`config.mk`:
```
export PLATFORM = ihp-sg13g2
export DESIGN_NAME = mmu_mem_arbiter_flat
export DESIGN_NICKNAME = d
export VERILOG_FILES = /design/src/rtl/mmu_mem_arbiter_if.sv /design/src/rtl/mmu_mem_arbiter.sv /design/src/flat_wrapper.sv
export SDC_FILE = /design/constraint.sdc
export NUM_CORES = 1
export LEC_CHECK = 0
export ABC_AREA = 1
export ABC_CLOCK_PERIOD_IN_PS = 2600
export BUFFER_PORTS_ARGS = -buffer_cell sg13g2_buf_4
export CORE_UTILIZATION = 35
export DETAILED_ROUTE_END_ITERATION = 6
export PLACE_DENSITY_LB_ADDON = 0.3
export SETUP_SLACK_MARGIN = 0.15
export SLEW_MARGIN = 20
export SYNTH_ARGS = -nofsm -noshare
export SYNTH_HDL_FRONTEND = slang
export SYNTH_SLANG_ARGS = --single-unit
```
`constraint.sdc`:
```
create_clock -name iCLOCK -period 2.6 [get_ports iCLOCK]
set_input_delay 0 -clock iCLOCK [delete_from_list [all_inputs] [get_ports iCLOCK]]
set_output_delay 0 -clock iCLOCK [all_outputs]
set_load 0.1 [all_outputs]
```
`src/rtl/mmu_mem_arbiter_if.sv`:
```
// mmu_mem_arbiter_if: bundles the IF/DT request-response ports and the memory-side port.
// The slave modport is the arbiter's view; the master modport is the view of everything around it.
interface mmu_mem_arbiter_if;
   logic        iIF_REQ;
   logic        oIF_LOCK;
   logic [1:0]  iIF_ORDER;
   logic        iIF_RW;
   logic [31:0] iIF_ADDR;
   logic [31:0] iIF_DATA;
   logic        oIF_REQ;
   logic        iIF_LOCK;
   logic [63:0] oIF_DATA;
   logic        iDT_REQ;
   logic        oDT_LOCK;
   logic [1:0]  iDT_ORDER;
   logic        iDT_RW;
   logic [31:0] iDT_ADDR;
   logic [31:0] iDT_DATA;
   logic        oDT_REQ;
   logic        iDT_LOCK;
   logic [63:0] oDT_DATA;
   logic        oMEMORY_REQ;
   logic        iMEMORY_LOCK;
   logic [1:0]  oMEMORY_ORDER;
   logic        oMEMORY_RW;
   logic [31:0] oMEMORY_ADDR;
   logic [31:0] oMEMORY_DATA;
   logic        iMEMORY_REQ;
   logic        oMEMORY_LOCK;
   logic [63:0] iMEMORY_DATA;
   modport slave (
      input  iIF_REQ, iIF_ORDER, iIF_RW, iIF_ADDR, iIF_DATA, iIF_LOCK,
      output oIF_LOCK, oIF_REQ, oIF_DATA,
      input  iDT_REQ, iDT_ORDER, iDT_RW, iDT_ADDR, iDT_DATA, iDT_LOCK,
      output oDT_LOCK, oDT_REQ, oDT_DATA,
      output oMEMORY_REQ, oMEMORY_ORDER, oMEMORY_RW, oMEMORY_ADDR, oMEMORY_DATA, oMEMORY_LOCK,
      input  iMEMORY_LOCK, iMEMORY_REQ, iMEMORY_DATA
   );
   modport master (
      output iIF_REQ, iIF_ORDER, iIF_RW, iIF_ADDR, iIF_DATA, iIF_LOCK,
      input  oIF_LOCK, oIF_REQ, oIF_DATA,
      output iDT_REQ, iDT_ORDER, iDT_RW, iDT_ADDR, iDT_DATA, iDT_LOCK,
      input  oDT_LOCK, oDT_REQ, oDT_DATA,
      input  oMEMORY_REQ, oMEMORY_ORDER, oMEMORY_RW, oMEMORY_ADDR, oMEMORY_DATA, oMEMORY_LOCK,
      output iMEMORY_LOCK, iMEMORY_REQ, iMEMORY_DATA
   );
endinterface

```
`src/rtl/mmu_mem_arbiter.sv`:
```
// mmu_mem_arbiter: round-robin merge of IF/DT MMU requests onto one memory port.
// An owner-tag FIFO steers in-order read responses back to the requesting side.
module mmu_mem_arbiter #(
   parameter int P_DEPTH   = 16,
   parameter int P_DEPTH_N = 4
) (
   input  logic iCLOCK,
   input  logic iRESET,
   input  logic iFLUSH,
   output logic oPROTOCOL_ERR,
   mmu_mem_arbiter_if.slave bus
);
   logic                 gnt_dt, gnt_if, full, empty, head;
   logic                 mreq, mlock, accept, push, rsp, pop;
   logic                 last_q, last_d, err_q, err_d;
   logic                 if_req_q, if_req_d, dt_req_q, dt_req_d;
   logic [63:0]          if_data_q, if_data_d, dt_data_q, dt_data_d;
   logic [P_DEPTH_N:0]   cnt_q, cnt_d;
   logic [P_DEPTH_N-1:0] wr_q, wr_d, rd_q, rd_d;
   logic                 owner_q [P_DEPTH];
   always_comb begin
      // last_q: 0=IF, 1=DT; on a tie the side that did not win last time goes
      gnt_dt = bus.iDT_REQ && (!bus.iIF_REQ || !last_q);
      gnt_if = bus.iIF_REQ && !gnt_dt;
      full   = cnt_q == (P_DEPTH_N+1)'(P_DEPTH);
      empty  = cnt_q == '0;
      head   = owner_q[rd_q];
      mreq   = (bus.iIF_REQ || bus.iDT_REQ) && !iFLUSH && !full;
      mlock  = !empty && (head ? bus.iDT_LOCK : bus.iIF_LOCK);
      accept = mreq && !bus.iMEMORY_LOCK;
      push   = accept && !(gnt_dt ? bus.iDT_RW : bus.iIF_RW);
      rsp    = bus.iMEMORY_REQ && !mlock;
      pop    = rsp && !empty;
      last_d = accept ? gnt_dt : last_q;
      cnt_d  = iFLUSH ? '0 : cnt_q + (P_DEPTH_N+1)'(push) - (P_DEPTH_N+1)'(pop);
      wr_d   = iFLUSH ? '0 : wr_q + P_DEPTH_N'(push);
      rd_d   = iFLUSH ? '0 : rd_q + P_DEPTH_N'(pop);
      err_d  = err_q || (rsp && empty && !iFLUSH);
      if_req_d  = iFLUSH ? 1'b0 : bus.iIF_LOCK ? if_req_q : pop && !head;
      dt_req_d  = iFLUSH ? 1'b0 : bus.iDT_LOCK ? dt_req_q : pop && head;
      if_data_d = iFLUSH ? '0 : (!bus.iIF_LOCK && pop && !head) ? bus.iMEMORY_DATA : if_data_q;
      dt_data_d = iFLUSH ? '0 : (!bus.iDT_LOCK && pop && head) ? bus.iMEMORY_DATA : dt_data_q;
   end
   always_ff @(posedge iCLOCK or posedge iRESET) begin
      if (iRESET) begin
         last_q    <= 1'b1;
         err_q     <= 1'b0;
         cnt_q     <= '0;
         wr_q      <= '0;
         rd_q      <= '0;
         if_req_q  <= 1'b0;
         dt_req_q  <= 1'b0;
         if_data_q <= '0;
         dt_data_q <= '0;
      end else begin
         last_q    <= last_d;
         err_q     <= err_d;
         cnt_q     <= cnt_d;
         wr_q      <= wr_d;
         rd_q      <= rd_d;
         if_req_q  <= if_req_d;
         dt_req_q  <= dt_req_d;
         if_data_q <= if_data_d;
         dt_data_q <= dt_data_d;
      end
   end
   always_ff @(posedge iCLOCK) begin
      if (push) owner_q[wr_q] <= gnt_dt;
   end
   assign bus.oMEMORY_REQ   = mreq;
   assign bus.oMEMORY_ORDER = gnt_dt ? bus.iDT_ORDER : bus.iIF_ORDER;
   assign bus.oMEMORY_RW    = gnt_dt ? bus.iDT_RW    : bus.iIF_RW;
   assign bus.oMEMORY_ADDR  = gnt_dt ? bus.iDT_ADDR  : bus.iIF_ADDR;
   assign bus.oMEMORY_DATA  = gnt_dt ? bus.iDT_DATA  : bus.iIF_DATA;
   assign bus.oMEMORY_LOCK  = mlock;
   assign bus.oIF_LOCK      = !gnt_if || bus.iMEMORY_LOCK || full || iFLUSH;
   assign bus.oDT_LOCK      = !gnt_dt || bus.iMEMORY_LOCK || full || iFLUSH;
   assign bus.oIF_REQ       = if_req_q;
   assign bus.oDT_REQ       = dt_req_q;
   assign bus.oIF_DATA      = if_data_q;
   assign bus.oDT_DATA      = dt_data_q;
   assign oPROTOCOL_ERR     = err_q;
endmodule

```
`src/flat_wrapper.sv`:
```
// flat-port wrapper written by rule: the top's interface ports become plain ports
module mmu_mem_arbiter_flat 
#(
   parameter int P_DEPTH   = 16,
   parameter int P_DEPTH_N = 4
)
  (iCLOCK, iRESET, iFLUSH, oPROTOCOL_ERR, bus_iIF_REQ, bus_iIF_ORDER, bus_iIF_RW, bus_iIF_ADDR, bus_iIF_DATA, bus_iIF_LOCK, bus_oIF_LOCK, bus_oIF_REQ, bus_oIF_DATA, bus_iDT_REQ, bus_iDT_ORDER, bus_iDT_RW, bus_iDT_ADDR, bus_iDT_DATA, bus_iDT_LOCK, bus_oDT_LOCK, bus_oDT_REQ, bus_oDT_DATA, bus_oMEMORY_REQ, bus_oMEMORY_ORDER, bus_oMEMORY_RW, bus_oMEMORY_ADDR, bus_oMEMORY_DATA, bus_oMEMORY_LOCK, bus_iMEMORY_LOCK, bus_iMEMORY_REQ, bus_iMEMORY_DATA);
  mmu_mem_arbiter_if bus_i ();
  input  logic iCLOCK;
  input  logic iRESET;
  input  logic iFLUSH;
  output logic oPROTOCOL_ERR;
  input wire logic [$bits(bus_i.iIF_REQ)-1:0] bus_iIF_REQ;
  input wire logic [$bits(bus_i.iIF_ORDER)-1:0] bus_iIF_ORDER;
  input wire logic [$bits(bus_i.iIF_RW)-1:0] bus_iIF_RW;
  input wire logic [$bits(bus_i.iIF_ADDR)-1:0] bus_iIF_ADDR;
  input wire logic [$bits(bus_i.iIF_DATA)-1:0] bus_iIF_DATA;
  input wire logic [$bits(bus_i.iIF_LOCK)-1:0] bus_iIF_LOCK;
  output wire logic [$bits(bus_i.oIF_LOCK)-1:0] bus_oIF_LOCK;
  output wire logic [$bits(bus_i.oIF_REQ)-1:0] bus_oIF_REQ;
  output wire logic [$bits(bus_i.oIF_DATA)-1:0] bus_oIF_DATA;
  input wire logic [$bits(bus_i.iDT_REQ)-1:0] bus_iDT_REQ;
  input wire logic [$bits(bus_i.iDT_ORDER)-1:0] bus_iDT_ORDER;
  input wire logic [$bits(bus_i.iDT_RW)-1:0] bus_iDT_RW;
  input wire logic [$bits(bus_i.iDT_ADDR)-1:0] bus_iDT_ADDR;
  input wire logic [$bits(bus_i.iDT_DATA)-1:0] bus_iDT_DATA;
  input wire logic [$bits(bus_i.iDT_LOCK)-1:0] bus_iDT_LOCK;
  output wire logic [$bits(bus_i.oDT_LOCK)-1:0] bus_oDT_LOCK;
  output wire logic [$bits(bus_i.oDT_REQ)-1:0] bus_oDT_REQ;
  output wire logic [$bits(bus_i.oDT_DATA)-1:0] bus_oDT_DATA;
  output wire logic [$bits(bus_i.oMEMORY_REQ)-1:0] bus_oMEMORY_REQ;
  output wire logic [$bits(bus_i.oMEMORY_ORDER)-1:0] bus_oMEMORY_ORDER;
  output wire logic [$bits(bus_i.oMEMORY_RW)-1:0] bus_oMEMORY_RW;
  output wire logic [$bits(bus_i.oMEMORY_ADDR)-1:0] bus_oMEMORY_ADDR;
  output wire logic [$bits(bus_i.oMEMORY_DATA)-1:0] bus_oMEMORY_DATA;
  output wire logic [$bits(bus_i.oMEMORY_LOCK)-1:0] bus_oMEMORY_LOCK;
  input wire logic [$bits(bus_i.iMEMORY_LOCK)-1:0] bus_iMEMORY_LOCK;
  input wire logic [$bits(bus_i.iMEMORY_REQ)-1:0] bus_iMEMORY_REQ;
  input wire logic [$bits(bus_i.iMEMORY_DATA)-1:0] bus_iMEMORY_DATA;
  assign bus_i.iIF_REQ = bus_iIF_REQ;
  assign bus_i.iIF_ORDER = bus_iIF_ORDER;
  assign bus_i.iIF_RW = bus_iIF_RW;
  assign bus_i.iIF_ADDR = bus_iIF_ADDR;
  assign bus_i.iIF_DATA = bus_iIF_DATA;
  assign bus_i.iIF_LOCK = bus_iIF_LOCK;
  assign bus_oIF_LOCK = bus_i.oIF_LOCK;
  assign bus_oIF_REQ = bus_i.oIF_REQ;
  assign bus_oIF_DATA = bus_i.oIF_DATA;
  assign bus_i.iDT_REQ = bus_iDT_REQ;
  assign bus_i.iDT_ORDER = bus_iDT_ORDER;
  assign bus_i.iDT_RW = bus_iDT_RW;
  assign bus_i.iDT_ADDR = bus_iDT_ADDR;
  assign bus_i.iDT_DATA = bus_iDT_DATA;
  assign bus_i.iDT_LOCK = bus_iDT_LOCK;
  assign bus_oDT_LOCK = bus_i.oDT_LOCK;
  assign bus_oDT_REQ = bus_i.oDT_REQ;
  assign bus_oDT_DATA = bus_i.oDT_DATA;
  assign bus_oMEMORY_REQ = bus_i.oMEMORY_REQ;
  assign bus_oMEMORY_ORDER = bus_i.oMEMORY_ORDER;
  assign bus_oMEMORY_RW = bus_i.oMEMORY_RW;
  assign bus_oMEMORY_ADDR = bus_i.oMEMORY_ADDR;
  assign bus_oMEMORY_DATA = bus_i.oMEMORY_DATA;
  assign bus_oMEMORY_LOCK = bus_i.oMEMORY_LOCK;
  assign bus_i.iMEMORY_LOCK = bus_iMEMORY_LOCK;
  assign bus_i.iMEMORY_REQ = bus_iMEMORY_REQ;
  assign bus_i.iMEMORY_DATA = bus_iMEMORY_DATA;
  mmu_mem_arbiter #(.P_DEPTH(P_DEPTH), .P_DEPTH_N(P_DEPTH_N)) u_core (.iCLOCK(iCLOCK), .iRESET(iRESET), .iFLUSH(iFLUSH), .oPROTOCOL_ERR(oPROTOCOL_ERR), .bus(bus_i));
endmodule
```
* After elaboration in Yosys (flattened, before gate mapping)
Memories as Yosys holds them, arrays and structs flattened.
Cells that the tools add are included.
** Word-level totals
- Output and inout port bits :: 202
- Logic and storage cells :: 77
- Bits in writable memories :: 16
- Memories kept :: 1
- Bits in registers :: 145
- Input bits :: 207
** Memory list
- u_core.owner_q :: depth 16, width 1, read ports 1, clocked after memory_dff 0, write ports 1, RTL line mmu_mem_arbiter.sv:20 : logic owner_q [P_DEPTH];
** Operators by class
- Reductions and logical operators :: 42
- Equality and inequality tests :: 3
- Mux-type cells :: 18
- Add/sub/neg operators :: 4
** Operators by type and width (count)
- 64-bit two-way mux :: 4
- 32-bit two-way mux :: 2
- 1-bit logical AND :: 17
- 1-bit zero test :: 13
- 1-bit logical OR :: 9
- 4-bit by 1-bit adder with 4-bit output :: 2
- 1-bit two-way mux :: 8
- 4-bit two-way mux :: 2
- 5-bit by 1-bit adder with 5-bit output :: 1
- 5-bit == test, second input constant :: 1
- 5-bit zero test :: 1
- 5-bit two-way mux :: 1
- 5-bit by 1-bit subtractor with 5-bit output :: 1
- 2-bit inequality test, second input constant :: 2
- 2-bit nonzero test :: 2
- 2-bit two-way mux :: 1

* Longest topological paths before layout
Gate-level depths: netlist of the first run.
- Word-level depth :: 10
- Depth in mapped cells :: 15
- Mapped depth without buffers :: 15

* Worst setup path before layout of the first run
OpenSTA, ideal clock, no wires.
- Path kind :: flip-flop to flip-flop
- From :: reg u_core.last_q
- To :: reg u_core.cnt_q[2]
- Path buffers :: 1
- Data required time :: 2478 ps
- Clock period less this slack :: 1606 ps
- Data arrival time :: 1484 ps
- Slack :: 994 ps
- Cell stages (with the launch flop) :: 14
- Library setup time :: 122 ps
- Cells stage by stage :: dfrbpq_1 -> inv_1 -> a21oi_1 -> buf_1 -> mux2_1 -> nor2b_2 -> inv_4 -> nand3_1 -> nand2_1 -> nand2_2 -> nand2_1 -> nand2_2 -> xnor2_1 -> nor2_1
** Between the ends
- Cells in the longest elaborated chain, start to end :: 9
** Ends and longest elaborated chain
- start: declaration :: RTL line mmu_mem_arbiter.sv:15 : logic last_q, last_d, err_q, err_d;
- start signal: assignment :: RTL line mmu_mem_arbiter.sv:56 : last_q <= last_d;
- 1-bit zero test :: RTL line mmu_mem_arbiter.sv:23 : gnt_dt = bus.iDT_REQ && (!bus.iIF_REQ || !last_q);
- 1-bit logical OR :: RTL line mmu_mem_arbiter.sv:23
- 1-bit logical AND :: RTL line mmu_mem_arbiter.sv:23
- 1-bit two-way mux
- named net bus_oMEMORY_RW :: RTL line flat_wrapper.sv:33 : output wire logic [$bits(bus_i.oMEMORY_RW)-1:0] bus_oMEMORY_RW;
- 1-bit zero test :: RTL line mmu_mem_arbiter.sv:31 : push = accept && !(gnt_dt ? bus.iDT_RW : bus.iIF_RW);
- 1-bit logical AND :: RTL line mmu_mem_arbiter.sv:31
- 5-bit by 1-bit adder with 5-bit output :: RTL line mmu_mem_arbiter.sv:35 : cnt_d = iFLUSH ? '0 : cnt_q + (P_DEPTH_N+1)'(push) - (P_DEPTH_N+1)'(pop);
- 5-bit by 1-bit subtractor with 5-bit output :: RTL line mmu_mem_arbiter.sv:35
- 5-bit two-way mux :: RTL line mmu_mem_arbiter.sv:35
- named net u_core.cnt_d[2] :: RTL line mmu_mem_arbiter.sv:18 : logic [P_DEPTH_N:0] cnt_q, cnt_d;
- end signal: assignment :: RTL line mmu_mem_arbiter.sv:58 : cnt_q <= cnt_d;
- end: declaration :: RTL line mmu_mem_arbiter.sv:18
The timed path passes the listed nets, and every way through them passes these cells.
A chain may end at the register's enable or synchronous reset.

* Worst setup path in the final report of the first run
- From :: reg u_core.rd_q[2]
- To :: reg u_core.dt_data_q[33] (netlist: u_core.bus.oDT_DATA[33])
** Between the ends
- Cells in the longest elaborated chain, start to end :: 9
** Ends and longest elaborated chain
- start: declaration :: RTL line mmu_mem_arbiter.sv:19 : logic [P_DEPTH_N-1:0] wr_q, wr_d, rd_q, rd_d;
- start signal: assignment :: RTL line mmu_mem_arbiter.sv:60 : rd_q <= rd_d;
- memory 16 x 1 bit (*)
- 1-bit two-way mux :: RTL line mmu_mem_arbiter.sv:29 : mlock = !empty && (head ? bus.iDT_LOCK : bus.iIF_LOCK);
- 1-bit logical AND :: RTL line mmu_mem_arbiter.sv:29
- 1-bit zero test :: RTL line mmu_mem_arbiter.sv:32 : rsp = bus.iMEMORY_REQ && !mlock;
- 1-bit logical AND :: RTL line mmu_mem_arbiter.sv:32
- 1-bit logical AND :: RTL line mmu_mem_arbiter.sv:33 : pop = rsp && !empty;
- 1-bit logical AND :: RTL line mmu_mem_arbiter.sv:42 : dt_data_d = iFLUSH ? '0 : (!bus.iDT_LOCK && pop && head) ? bus.iMEMORY_DATA : dt_data_q;
- 1-bit logical AND (*) :: RTL line mmu_mem_arbiter.sv:42
- 2-bit nonzero test (no source line) (*)
- end signal: assignment :: RTL line mmu_mem_arbiter.sv:64 : dt_data_q <= dt_data_d;
- end: declaration :: RTL line mmu_mem_arbiter.sv:17 : logic [63:0] if_data_q, if_data_d, dt_data_q, dt_data_d;
Mark *: on every way between the ends. The rest lies on a longest branch, timed or not.

==> flow_metrics.env, run 1 <==
export IMPL_wl_metal4_um=533
export IMPL_metal2Wirelength_um=23760
export IMPL_synth_cell_types=25
export IMPL_hold_viol_final=0
export IMPL_cts_sinks=161
export IMPL_vias_per_cell=5.420
export IMPL_hold_path_class="primary input to flip-flop"
export IMPL_gp_congestion=0.5649
export IMPL_most_common_layout_cells="408 x buf_4, 161 x dfrbpq_1, 151 x nand3_1"
export IMPL_antenna_found_initial=0
export IMPL_insertion_delay_ns=0.38
export IMPL_ant_nets=0
export IMPL_p_leak_nw=1249
export IMPL_final_common_cell="buf_4"
export IMPL_drt_initial_drc_count=346
export IMPL_cts_buffers=49
export IMPL_startpoint_type="flip-flop"
export IMPL_vias=7924
export IMPL_port_buffers=408
export IMPL_antenna_cells=0
export IMPL_drv_fanout=1
export IMPL_outcome="finished, violations left"
export IMPL_violations="fanout limit"
export IMPL_dr_pass1_iters=4
export IMPL_htree_levels=5
export IMPL_grt_max_degree=17
export IMPL_drv_cap=0
export IMPL_wire_per_inst_um=30.09
export IMPL_drc=0
export IMPL_finalSetupTns_ns=0
export IMPL_fin_nets=1670
export IMPL_fin_crit_sh=0.7575
export IMPL_dp_hpwl_um=35460
export IMPL_ys_seq_area_frac=0.5572
export IMPL_area_growth_pct=64.06
export IMPL_timing_worst_setup_path_type="flip-flop to flip-flop"
export IMPL_netlist_area_mm2=0.01416
export IMPL_fmax_mhz=507.7
export IMPL_cts_setup_buffers=0
export IMPL_syn_avg_cell_area_um2=16.46
export IMPL_die_y_um=236.1
export IMPL_clockRootBuffer="buf_8"
export IMPL_dieArea_mm2=0.05575
export IMPL_yosys_warnings=1
export IMPL_worstPathArrival_ns=2.22
export IMPL_ys_flop_type="dfrbpq_1"
export IMPL_drive_gt1_frac=0.3276
export IMPL_track_usage=0.1032
export IMPL_worst_slack_ns=0.6304
export IMPL_grt_pass1_vias=8392
export IMPL_finalWirelength_um=43990
export IMPL_place_ws_ns=0.6529
export IMPL_finalSetupViolations=0
export IMPL_top_level_ports=409
export IMPL_grt_overflow=0
export IMPL_initial_core_util=0.3589
export IMPL_slew_viol_final=0
export IMPL_end_kind="flip-flop"
export IMPL_cts_path_max_buffers=3
export IMPL_relSlewSlack=0.8470
export IMPL_cp_max_fo=8
export IMPL_cts_tree="done"
export IMPL_rsz0062_at_grt="no"
export IMPL_num_fill_cells=1979
export IMPL_synth_seq_cells=161
export IMPL_vdd_ir_drop_max_mv=9.481
export IMPL_fp_row_count=52
export IMPL_metal3_length_um=19670
export IMPL_worst_clock_skew_ns=0.01633
export IMPL_synthCells=860
export IMPL_nWellTaps=0
export IMPL_clkTransAtPathRegs_ns=0.03
export IMPL_whs_ns=0.02065
export IMPL_period_minus_slack_ns=1.970
export IMPL_grt_pass1_wl_um=64740
export IMPL_worstMarginPinSlew_ns=0.3836
export IMPL_worstPathRequired_ns=2.85
export IMPL_p_per_area_mw_per_mm2=408.2
export IMPL_dieWidth_um=236.1
export IMPL_core_area_mm2=0.03944
==> stage by stage <==
step	power (W)	cells	cell area [um^2]	utilization
2_1_floorplan	0.005875	875	14270	-
3_3_place_gp	0.006758	1341	20560	0.5212
3_5_place_dp	0.006781	1341	20560	0.5212
4_1_cts	0.009527	1462	23220	0.5889
5_1_grt	0.009789	1462	23220	0.5889
6_report	0.009481	1462	23220	0.5889
==> cell type report <==
| cell class | instances | area, um^2 | share of cell area |
|---|---|---|---|
| tie | 16 | 116.1 | 0.005000 |
| clock inverter | 1 | 5.443 | 0.0002344 |
| timing repair buffer | 592 | 7914 | 0.3408 |
| inverter | 151 | 838.3 | 0.03609 |
| sequential | 161 | 7887 | 0.3396 |
| clock buffer | 49 | 1504 | 0.06477 |
| multi-input combinational | 492 | 4959 | 0.2135 |
==> registers in the layout (all words and copies together), names as in the netlist <==
| name | cells |
|---|---|
| u_core.bus.oIF_REQ | 1 |
| u_core.owner_q | 16 |
| u_core.oPROTOCOL_ERR | 1 |
| u_core.bus.oIF_DATA | 64 |
| u_core.last_q | 1 |
| u_core.cnt_q | 5 |
| u_core.wr_q | 4 |
| u_core.bus.oDT_DATA | 64 |
| u_core.rd_q | 4 |
| u_core.bus.oDT_REQ | 1 |
==> worst max-delay path, stage by stage (launching register included) <==
cell,delay (ns)
dfrbpq_1,0.23
buf_1,0.16
nand2_1,0.07
nand3_1,0.05
nand3_1,0.10
nand3_1,0.09
nand4_1,0.23
nand2_1,0.33
buf_1,0.22
buf_1,0.19
nand3_1,0.12
o21ai_1,0.06
==> worst paths after layout <==
| check | start | endpoint | slack (ns) | depth (start not counted) |
|---|---|---|---|---|
| max in group asynchronous | iRESET | u_core.bus.oDT_DATA[16] | 1.92 | 5 |
| min | bus_iDT_REQ | u_core.owner_q[15] | 0.02 | 5 |
| min in group asynchronous | iRESET | u_core.bus.oDT_DATA[32] | 0.03 | 3 |
| max reg2reg | u_core.rd_q[2] | u_core.bus.oDT_DATA[33] | 0.63 | 11 |
| max | u_core.rd_q[2] | u_core.bus.oDT_DATA[33] | 0.63 | 11 |
| min reg2reg | u_core.oPROTOCOL_ERR | u_core.oPROTOCOL_ERR | 0.28 | 1 |
==> power by group <==
group | switching, W | internal (W)
Combinational | 0.00202 | 0.000897
Sequential | 0.000139 | 0.00377
Clock | 0.000822 | 0.00182
==> synthesized netlist by cell type (5+ instances only) <==
library cell,number,area (um^2)
o21ai_1,148,1343
nand2_1,68,493.5
buf_1,29,210.5
inv_1,147,800.2
nor2_1,18,130.6
nor2b_1,5,45.36
mux2_1,67,1216
nor3_1,11,99.79
dfrbpq_1,161,7887
buf_2,24,217.7
a21oi_1,7,63.50
nand3_1,151,1370
==> per-layer routing <==
layer | vias to the layer above | GRT usage | part of all wire
Metal1 | 4153 | - | -
Metal4 | 2 | 0 | 0.012
Metal5 | - | 0 | 0.00041
Metal2 | 3660 | 0.2527 | 0.54
Metal3 | 109 | 0.1678 | 0.45
==> cells by family (layout without fill, tap and decap cells) <==
logic type	Yosys count	after routing	share of synthesized area
buffers and inverters	206	793	0.09203
AO/OA/AOI/OAI	156	156	0.1004
multiplexers	67	67	0.08588
flip-flops	161	161	0.5572
AND/OR/NAND/NOR	267	267	0.1620
XOR/XNOR	2	2	0.002051
other	1	16	0.0005127
==> repair_timing <==
item,in CTS,in global routing
endpoints found under the hold margin,137,0
resized for setup,0,0
hold buffers,71,0
Note: power is estimated with default switching activity, not from simulation.
==> inputs of run 2 (changes only) <==
--- a/config.mk
+++ b/config.mk
@@ -6,7 +6,7 @@
 export NUM_CORES = 1
 export LEC_CHECK = 0
 export ABC_AREA = 1
-export ABC_CLOCK_PERIOD_IN_PS = 2600
+export ABC_CLOCK_PERIOD_IN_PS = 1800
 export BUFFER_PORTS_ARGS = -buffer_cell sg13g2_buf_4
 export CORE_UTILIZATION = 35
 export DETAILED_ROUTE_END_ITERATION = 6
==> constraint.sdc (replaced) <==
create_clock -name iCLOCK -period 1.8 [get_ports iCLOCK]
set_input_delay 0 -clock iCLOCK [delete_from_list [all_inputs] [get_ports iCLOCK]]
set_output_delay 0 -clock iCLOCK [all_outputs]
set_load 0.1 [all_outputs]
==> flow_metrics.env, run 2 (synthesized netlist as in run 1, its figures left out) <==
export IMPL_worst_slack_ns=0.1859
export IMPL_rsz0062_at_grt="yes"
export IMPL_cts_tree="done"
export IMPL_relSlewSlack=0.8878
export IMPL_stdcell_area_mm2=0.02363
export IMPL_dp_hpwl_um=35780
export IMPL_fp_row_count=52
export IMPL_slew_viol_final=0
export IMPL_dieWidth_um=236.1
export IMPL_grt_overflow=0
export IMPL_hold_path_class="primary input to flip-flop"
export IMPL_track_usage=0.1048
export IMPL_worstMarginPinSlew_ns=0.2813
export IMPL_p_leak_nw=1224
export IMPL_die_y_um=236.1
export IMPL_num_fill_cells=1994
export IMPL_grt_max_degree=17
export IMPL_startpoint_type="primary input"
export IMPL_dieArea_mm2=0.05575
export IMPL_clockRootBuffer="buf_8"
export IMPL_r2r_start="u_core.rd_q[2]"
export IMPL_metal3_length_um=19760
export IMPL_fin_crit_sh=0.8967
export IMPL_hold_viol_final=0
export IMPL_worstHoldStart="bus_iDT_RW"
export IMPL_timing_worst_setup_path_type="primary input to flip-flop"
export IMPL_drt_initial_drc_count=303
export IMPL_fin_nets=1691
export IMPL_top_level_ports=409
export IMPL_cts_path_max_buffers=3
export IMPL_drv_fanout=1
export IMPL_area_growth_pct=66.94
export IMPL_p_per_area_mw_per_mm2=583.5
export IMPL_insertion_delay_ns=0.37
export IMPL_htree_levels=5
export IMPL_drv_cap=0
export IMPL_vias_per_cell=5.423
export IMPL_antenna_cells=0
export IMPL_place_ws_ns=0.1317
export IMPL_violations="fanout limit"
export IMPL_finalWirelength_um=44600
export IMPL_nWellTaps=0
export IMPL_antenna_found_initial=0
export IMPL_most_common_layout_cells="418 x buf_4, 160 x dfrbpq_1, 151 x nand3_1"
export IMPL_wire_per_inst_um=30.07
export IMPL_cp_max_fo=4
export IMPL_worstPathArrival_ns=1.84
export IMPL_finalPower_w=0.01379
export IMPL_finalSetupTns_ns=0
export IMPL_grt_pass1_wl_um=65950
export IMPL_cts_sinks=161
export IMPL_vdd_ir_drop_max_mv=13.95
export IMPL_ant_nets=0
export IMPL_placed_area_mm2=0.02073
export IMPL_outcome="finished, violations left"
export IMPL_wl_metal4_um=511
export IMPL_drive_gt1_frac=0.3459
export IMPL_gp_congestion=0.5658
export IMPL_cts_buffers=49
export IMPL_core_area_mm2=0.03944
export IMPL_vias=8042
export IMPL_end_kind="flip-flop"
export IMPL_finalSetupViolations=0
export IMPL_initial_core_util=0.3589
export IMPL_worstPathRequired_ns=2.03
export IMPL_period_minus_slack_ns=1.614
export IMPL_worst_clock_skew_ns=0.01278
export IMPL_fmax_mhz=619.5
export IMPL_crit_start="bus_iDT_REQ"
export IMPL_clkTransAtPathRegs_ns=0.03
export IMPL_final_util=0.5992
export IMPL_drc=0
export IMPL_final_common_cell="buf_4"
export IMPL_metal2Wirelength_um=24330
export IMPL_port_buffers=408
export IMPL_grt_pass1_vias=8614
export IMPL_dr_pass1_iters=5
-- run 2: cell count changes in the layout (fill, tap and decap cells not counted), sizes merged --
cell	previous run	this run
buf	570	590
dlygate4sd3	71	72
-- run 2: worst paths after layout --
kind	end	slack (ns)	cells past startpoint
max	u_core.cnt_q[4]	0.19	15
min	u_core.wr_q[0]	0.04	5
max reg2reg	u_core.cnt_q[3]	0.24	15
min reg2reg	u_core.oPROTOCOL_ERR	0.29	1
max in group asynchronous	u_core.bus.oIF_DATA[18]	0.83	6
min in group asynchronous	u_core.bus.oIF_DATA[3]	0.34	3
-- run 2: power by group --
| group | switching [W] | internal, W |
|---|---|---|
| combinational | 0.00295 | 0.00137 |
| sequential | 0.000194 | 0.00545 |
| clock | 0.00118 | 0.00263 |
| total | 0.00433 | 0.00946 |
-- run 2: timing repair --
action | CTS | global route
hold endpoints to repair | 145 | 0
hold buffers | 72 | 0
resized for setup | 8 | 28
setup buffers | 0 | 11
endpoints found under the setup margin | 48 | 149
pin swaps | 0 | 12
-- run 2: routing by layer --
| layer | share of wire | track usage | vias up |
|---|---|---|---|
| Metal5 | 0 | 0 | - |
| Metal4 | 0.011 | 0 | 0 |
| Metal2 | 0.55 | 0.2589 | 3750 |
| Metal1 | - | - | 4194 |
| Metal3 | 0.44 | 0.1686 | 98 |
-- run 2: critical path, cell delays in order --
cell	delay [ns]
dlygate4sd3_1	0.36
buf_4	0.10
nor2_1	0.04
dlygate4sd3_1	0.40
nor3_2	0.13
nor2b_2	0.21
inv_4	0.05
nand3_1	0.05
buf_4	0.10
nand2_1	0.07
nor2_1	0.07
nand2_1	0.08
nand2_1	0.05
nor2_1	0.04
nor3_1	0.10
-- run 2: through the flow --
| stage | hold WS (ns) | cells |
|---|---|---|
| 2_1_floorplan | 0.05872 | 875 |
| 3_3_place_gp | 0.1588 | 1350 |
| 3_5_place_dp | 0.1588 | 1350 |
| 4_1_cts | 0.01579 | 1472 |
| 5_1_grt | 0.04937 | 1483 |
| 6_report | 0.04362 | 1483 |
-- run 2: layout make-up --
type                       count  area (um^2)  area share
clock buffer                  49         1504     0.06365
clock inverter                 1        5.443   0.0002303
inverter                     151        841.9     0.03562
multi-input combinational    492         4977      0.2106
sequential                   161         7889      0.3338
tie                           16        116.1    0.004914
timing repair buffer         613         8299      0.3512
==> inputs of run 3 (changes only) <==
--- a/config.mk
+++ b/config.mk
@@ -8,9 +8,11 @@
 export ABC_AREA = 1
 export ABC_CLOCK_PERIOD_IN_PS = 1800
 export BUFFER_PORTS_ARGS = -buffer_cell sg13g2_buf_4
-export CORE_UTILIZATION = 35
+export CELL_PAD_IN_SITES_DETAIL_PLACEMENT = 1
+export CELL_PAD_IN_SITES_GLOBAL_PLACEMENT = 2
+export CORE_UTILIZATION = 26
 export DETAILED_ROUTE_END_ITERATION = 6
-export PLACE_DENSITY_LB_ADDON = 0.3
+export PLACE_DENSITY_LB_ADDON = 0.1
 export SETUP_SLACK_MARGIN = 0.15
 export SLEW_MARGIN = 20
 export SYNTH_ARGS = -nofsm -noshare
==> flow_metrics.env, run 3 (synthesized netlist as in run 1, its figures left out) <==
export IMPL_rrSetupSlack_ns=0.22
export IMPL_clockRootBuffer="buf_8"
export IMPL_dieWidth_um=268.3
export IMPL_grt_max_degree=17
export IMPL_p_leak_nw=1968
export IMPL_wire_per_inst_um=32.31
export IMPL_hold_path_class="primary input to flip-flop"
export IMPL_worstPathRequired_ns=2.04
export IMPL_num_fill_cells=3626
export IMPL_timing_worst_setup_path_type="flip-flop to flip-flop"
export IMPL_fin_crit_sh=0.8795
export IMPL_nWellTaps=0
export IMPL_dr_pass1_iters=4
export IMPL_period_minus_slack_ns=1.583
export IMPL_dieArea_mm2=0.07200
export IMPL_finalWirelength_um=48050
export IMPL_final_util=0.4415
export IMPL_clkTransAtPathRegs_ns=0.03
export IMPL_end_kind="flip-flop"
export IMPL_slew_viol_final=0
export IMPL_fmax_mhz=631.7
export IMPL_p_per_area_mw_per_mm2=586.7
export IMPL_metal3_length_um=20110
export IMPL_holdPathStages=5
export IMPL_cts_sinks=161
export IMPL_whs_ns=0.06367
export IMPL_vias_per_cell=5.340
export IMPL_core_area_mm2=0.05368
export IMPL_wl_metal4_um=266
export IMPL_grt_pass1_wl_um=69890
export IMPL_whs_endpoint="u_core.wr_q[0]"
export IMPL_top_level_ports=409
export IMPL_grt_pass1_vias=9011
export IMPL_worstMarginPinSlew_ns=0.2573
export IMPL_metal2Wirelength_um=27670
export IMPL_relSlewSlack=0.8974
export IMPL_startpoint_type="flip-flop"
export IMPL_gp_congestion=0.5340
export IMPL_vdd_ir_drop_max_mv=7.657
export IMPL_drv_cap=0
export IMPL_rsz0062_at_grt="yes"
export IMPL_antenna_found_initial=0
export IMPL_vias=7940
export IMPL_ant_nets=0
export IMPL_htree_levels=5
export IMPL_finalPower_w=0.01390
export IMPL_drv_fanout=1
export IMPL_outcome="finished, violations left"
export IMPL_cp_max_fo=6
export IMPL_drive_gt1_frac=0.3531
export IMPL_dp_hpwl_um=39960
export IMPL_fin_nets=1695
export IMPL_violations="fanout limit"
export IMPL_r2r_start="u_core.rd_q[2]"
export IMPL_insertion_delay_ns=0.37
export IMPL_track_usage=0.08626
export IMPL_cts_tree="done"
export IMPL_finalSetupTns_ns=0
export IMPL_finalSetupViolations=0
export IMPL_port_buffers=408
export IMPL_final_common_cell="buf_4"
export IMPL_drc=0
export IMPL_antenna_cells=0
export IMPL_area_growth_pct=67.41
export IMPL_worstPathArrival_ns=1.82
export IMPL_worst_clock_skew_ns=0.01672
export IMPL_place_inst=1347
export IMPL_cts_buffers=49
export IMPL_most_common_layout_cells="418 x buf_4, 158 x dfrbpq_1, 151 x nand3_1"
export IMPL_instances_no_fill=1487
export IMPL_die_y_um=268.3
export IMPL_cts_path_max_buffers=3
export IMPL_drt_initial_drc_count=317
export IMPL_worstHoldStart="bus_iDT_RW"
export IMPL_fp_row_count=61
export IMPL_r2r_cells=16
export IMPL_grt_overflow=0
export IMPL_initial_core_util=0.2637
export IMPL_worstReg2RegEnd="u_core.cnt_q[2]"
export IMPL_hold_viol_final=0
run 3: changes by cell type in the layout (fill, tap and decap cells not counted), moves of 2 or more:
cell           before  now
dfrbpq_2            1    3
dfrbpq_1          160  158
buf_1              97  101
nand2_1            65   61
dlygate4sd3_1      72   70
nand2_2             7   11
run 3: cell type report:
cell class                      instances  area (um^2)  share of cell area
Timing Repair Buffer                  617         8328              0.3514
Sequential cell                       161         7893              0.3331
Multi-Input combinational cell        492         5008              0.2113
Clock buffer                           49         1504             0.06347
Inverter                              151        843.7             0.03560
Tie cell                               16        116.1            0.004900
Clock inverter                          1        5.443           0.0002297
run 3: worst max-delay path by stage:
stage                              start  slack [ns]  depth (start not counted)                      end
after floorplan            u_core.last_q        0.19                         13          u_core.cnt_q[2]
after global placement    u_core.rd_q[2]        0.15                         13  u_core.bus.oIF_DATA[25]
after detailed placement  u_core.rd_q[2]        0.07                         13  u_core.bus.oIF_DATA[19]
after CTS                 u_core.rd_q[2]        0.17                         14          u_core.cnt_q[3]
after global routing      u_core.rd_q[2]        0.06                         15          u_core.cnt_q[3]
final                     u_core.rd_q[2]        0.22                         16          u_core.cnt_q[2]
run 3: routing by layer:
metal / GRT usage / part of all wire / vias up
Metal3: 0.1334 / 0.42 / 44
Metal2: 0.2206 / 0.58 / 3702
Metal4: 0 / 0.0055 / 0
Metal1: - / - / 4194
Metal5: 0 / 0 / -
run 3: timing repair:
| action | in CTS | in global routing |
|---|---|---|
| gates cloned | 0 | 0 |
| hold buffers | 70 | 1 |
| resized for setup | 10 | 28 |
| endpoints found under the setup margin | 91 | 156 |
| pin swaps | 0 | 13 |
| hold endpoints to repair | 138 | 1 |
| setup buffers | 1 | 19 |
run 3: metrics by stage:
stage	area (um^2)	setup WS [ns]
after global routing	23700	0.06319
after detailed placement	20760	0.06834
final	23700	0.2169
after global placement	20760	0.1498
after CTS	23440	0.1660
after floorplan	14270	0.1941
run 3: worst max-delay path: stages, from the launching register on:
cell and delay [ns]:
dfrbpq_2 0.23, buf_1 0.09, nand2_1 0.04, nand3_1 0.09
nand3_1 0.06, nand3_1 0.14, nand2_2 0.07, nand2_2 0.05
nand2_2 0.04, nand3_1 0.16, buf_1 0.12, nand2_2 0.04
nand2_2 0.06, nand2_1 0.06, nand2_2 0.05, xnor2_1 0.09
nor2_1 0.06
run 3: report_power, final:
group / internal (W) / total, W / switching [W]
clock network: 0.00264 / 0.00389 / 0.00125
logic: 0.00139 / 0.00436 / 0.00297
registers: 0.00545 / 0.00565 / 0.000199
total: 0.00948 / 0.0139 / 0.00442
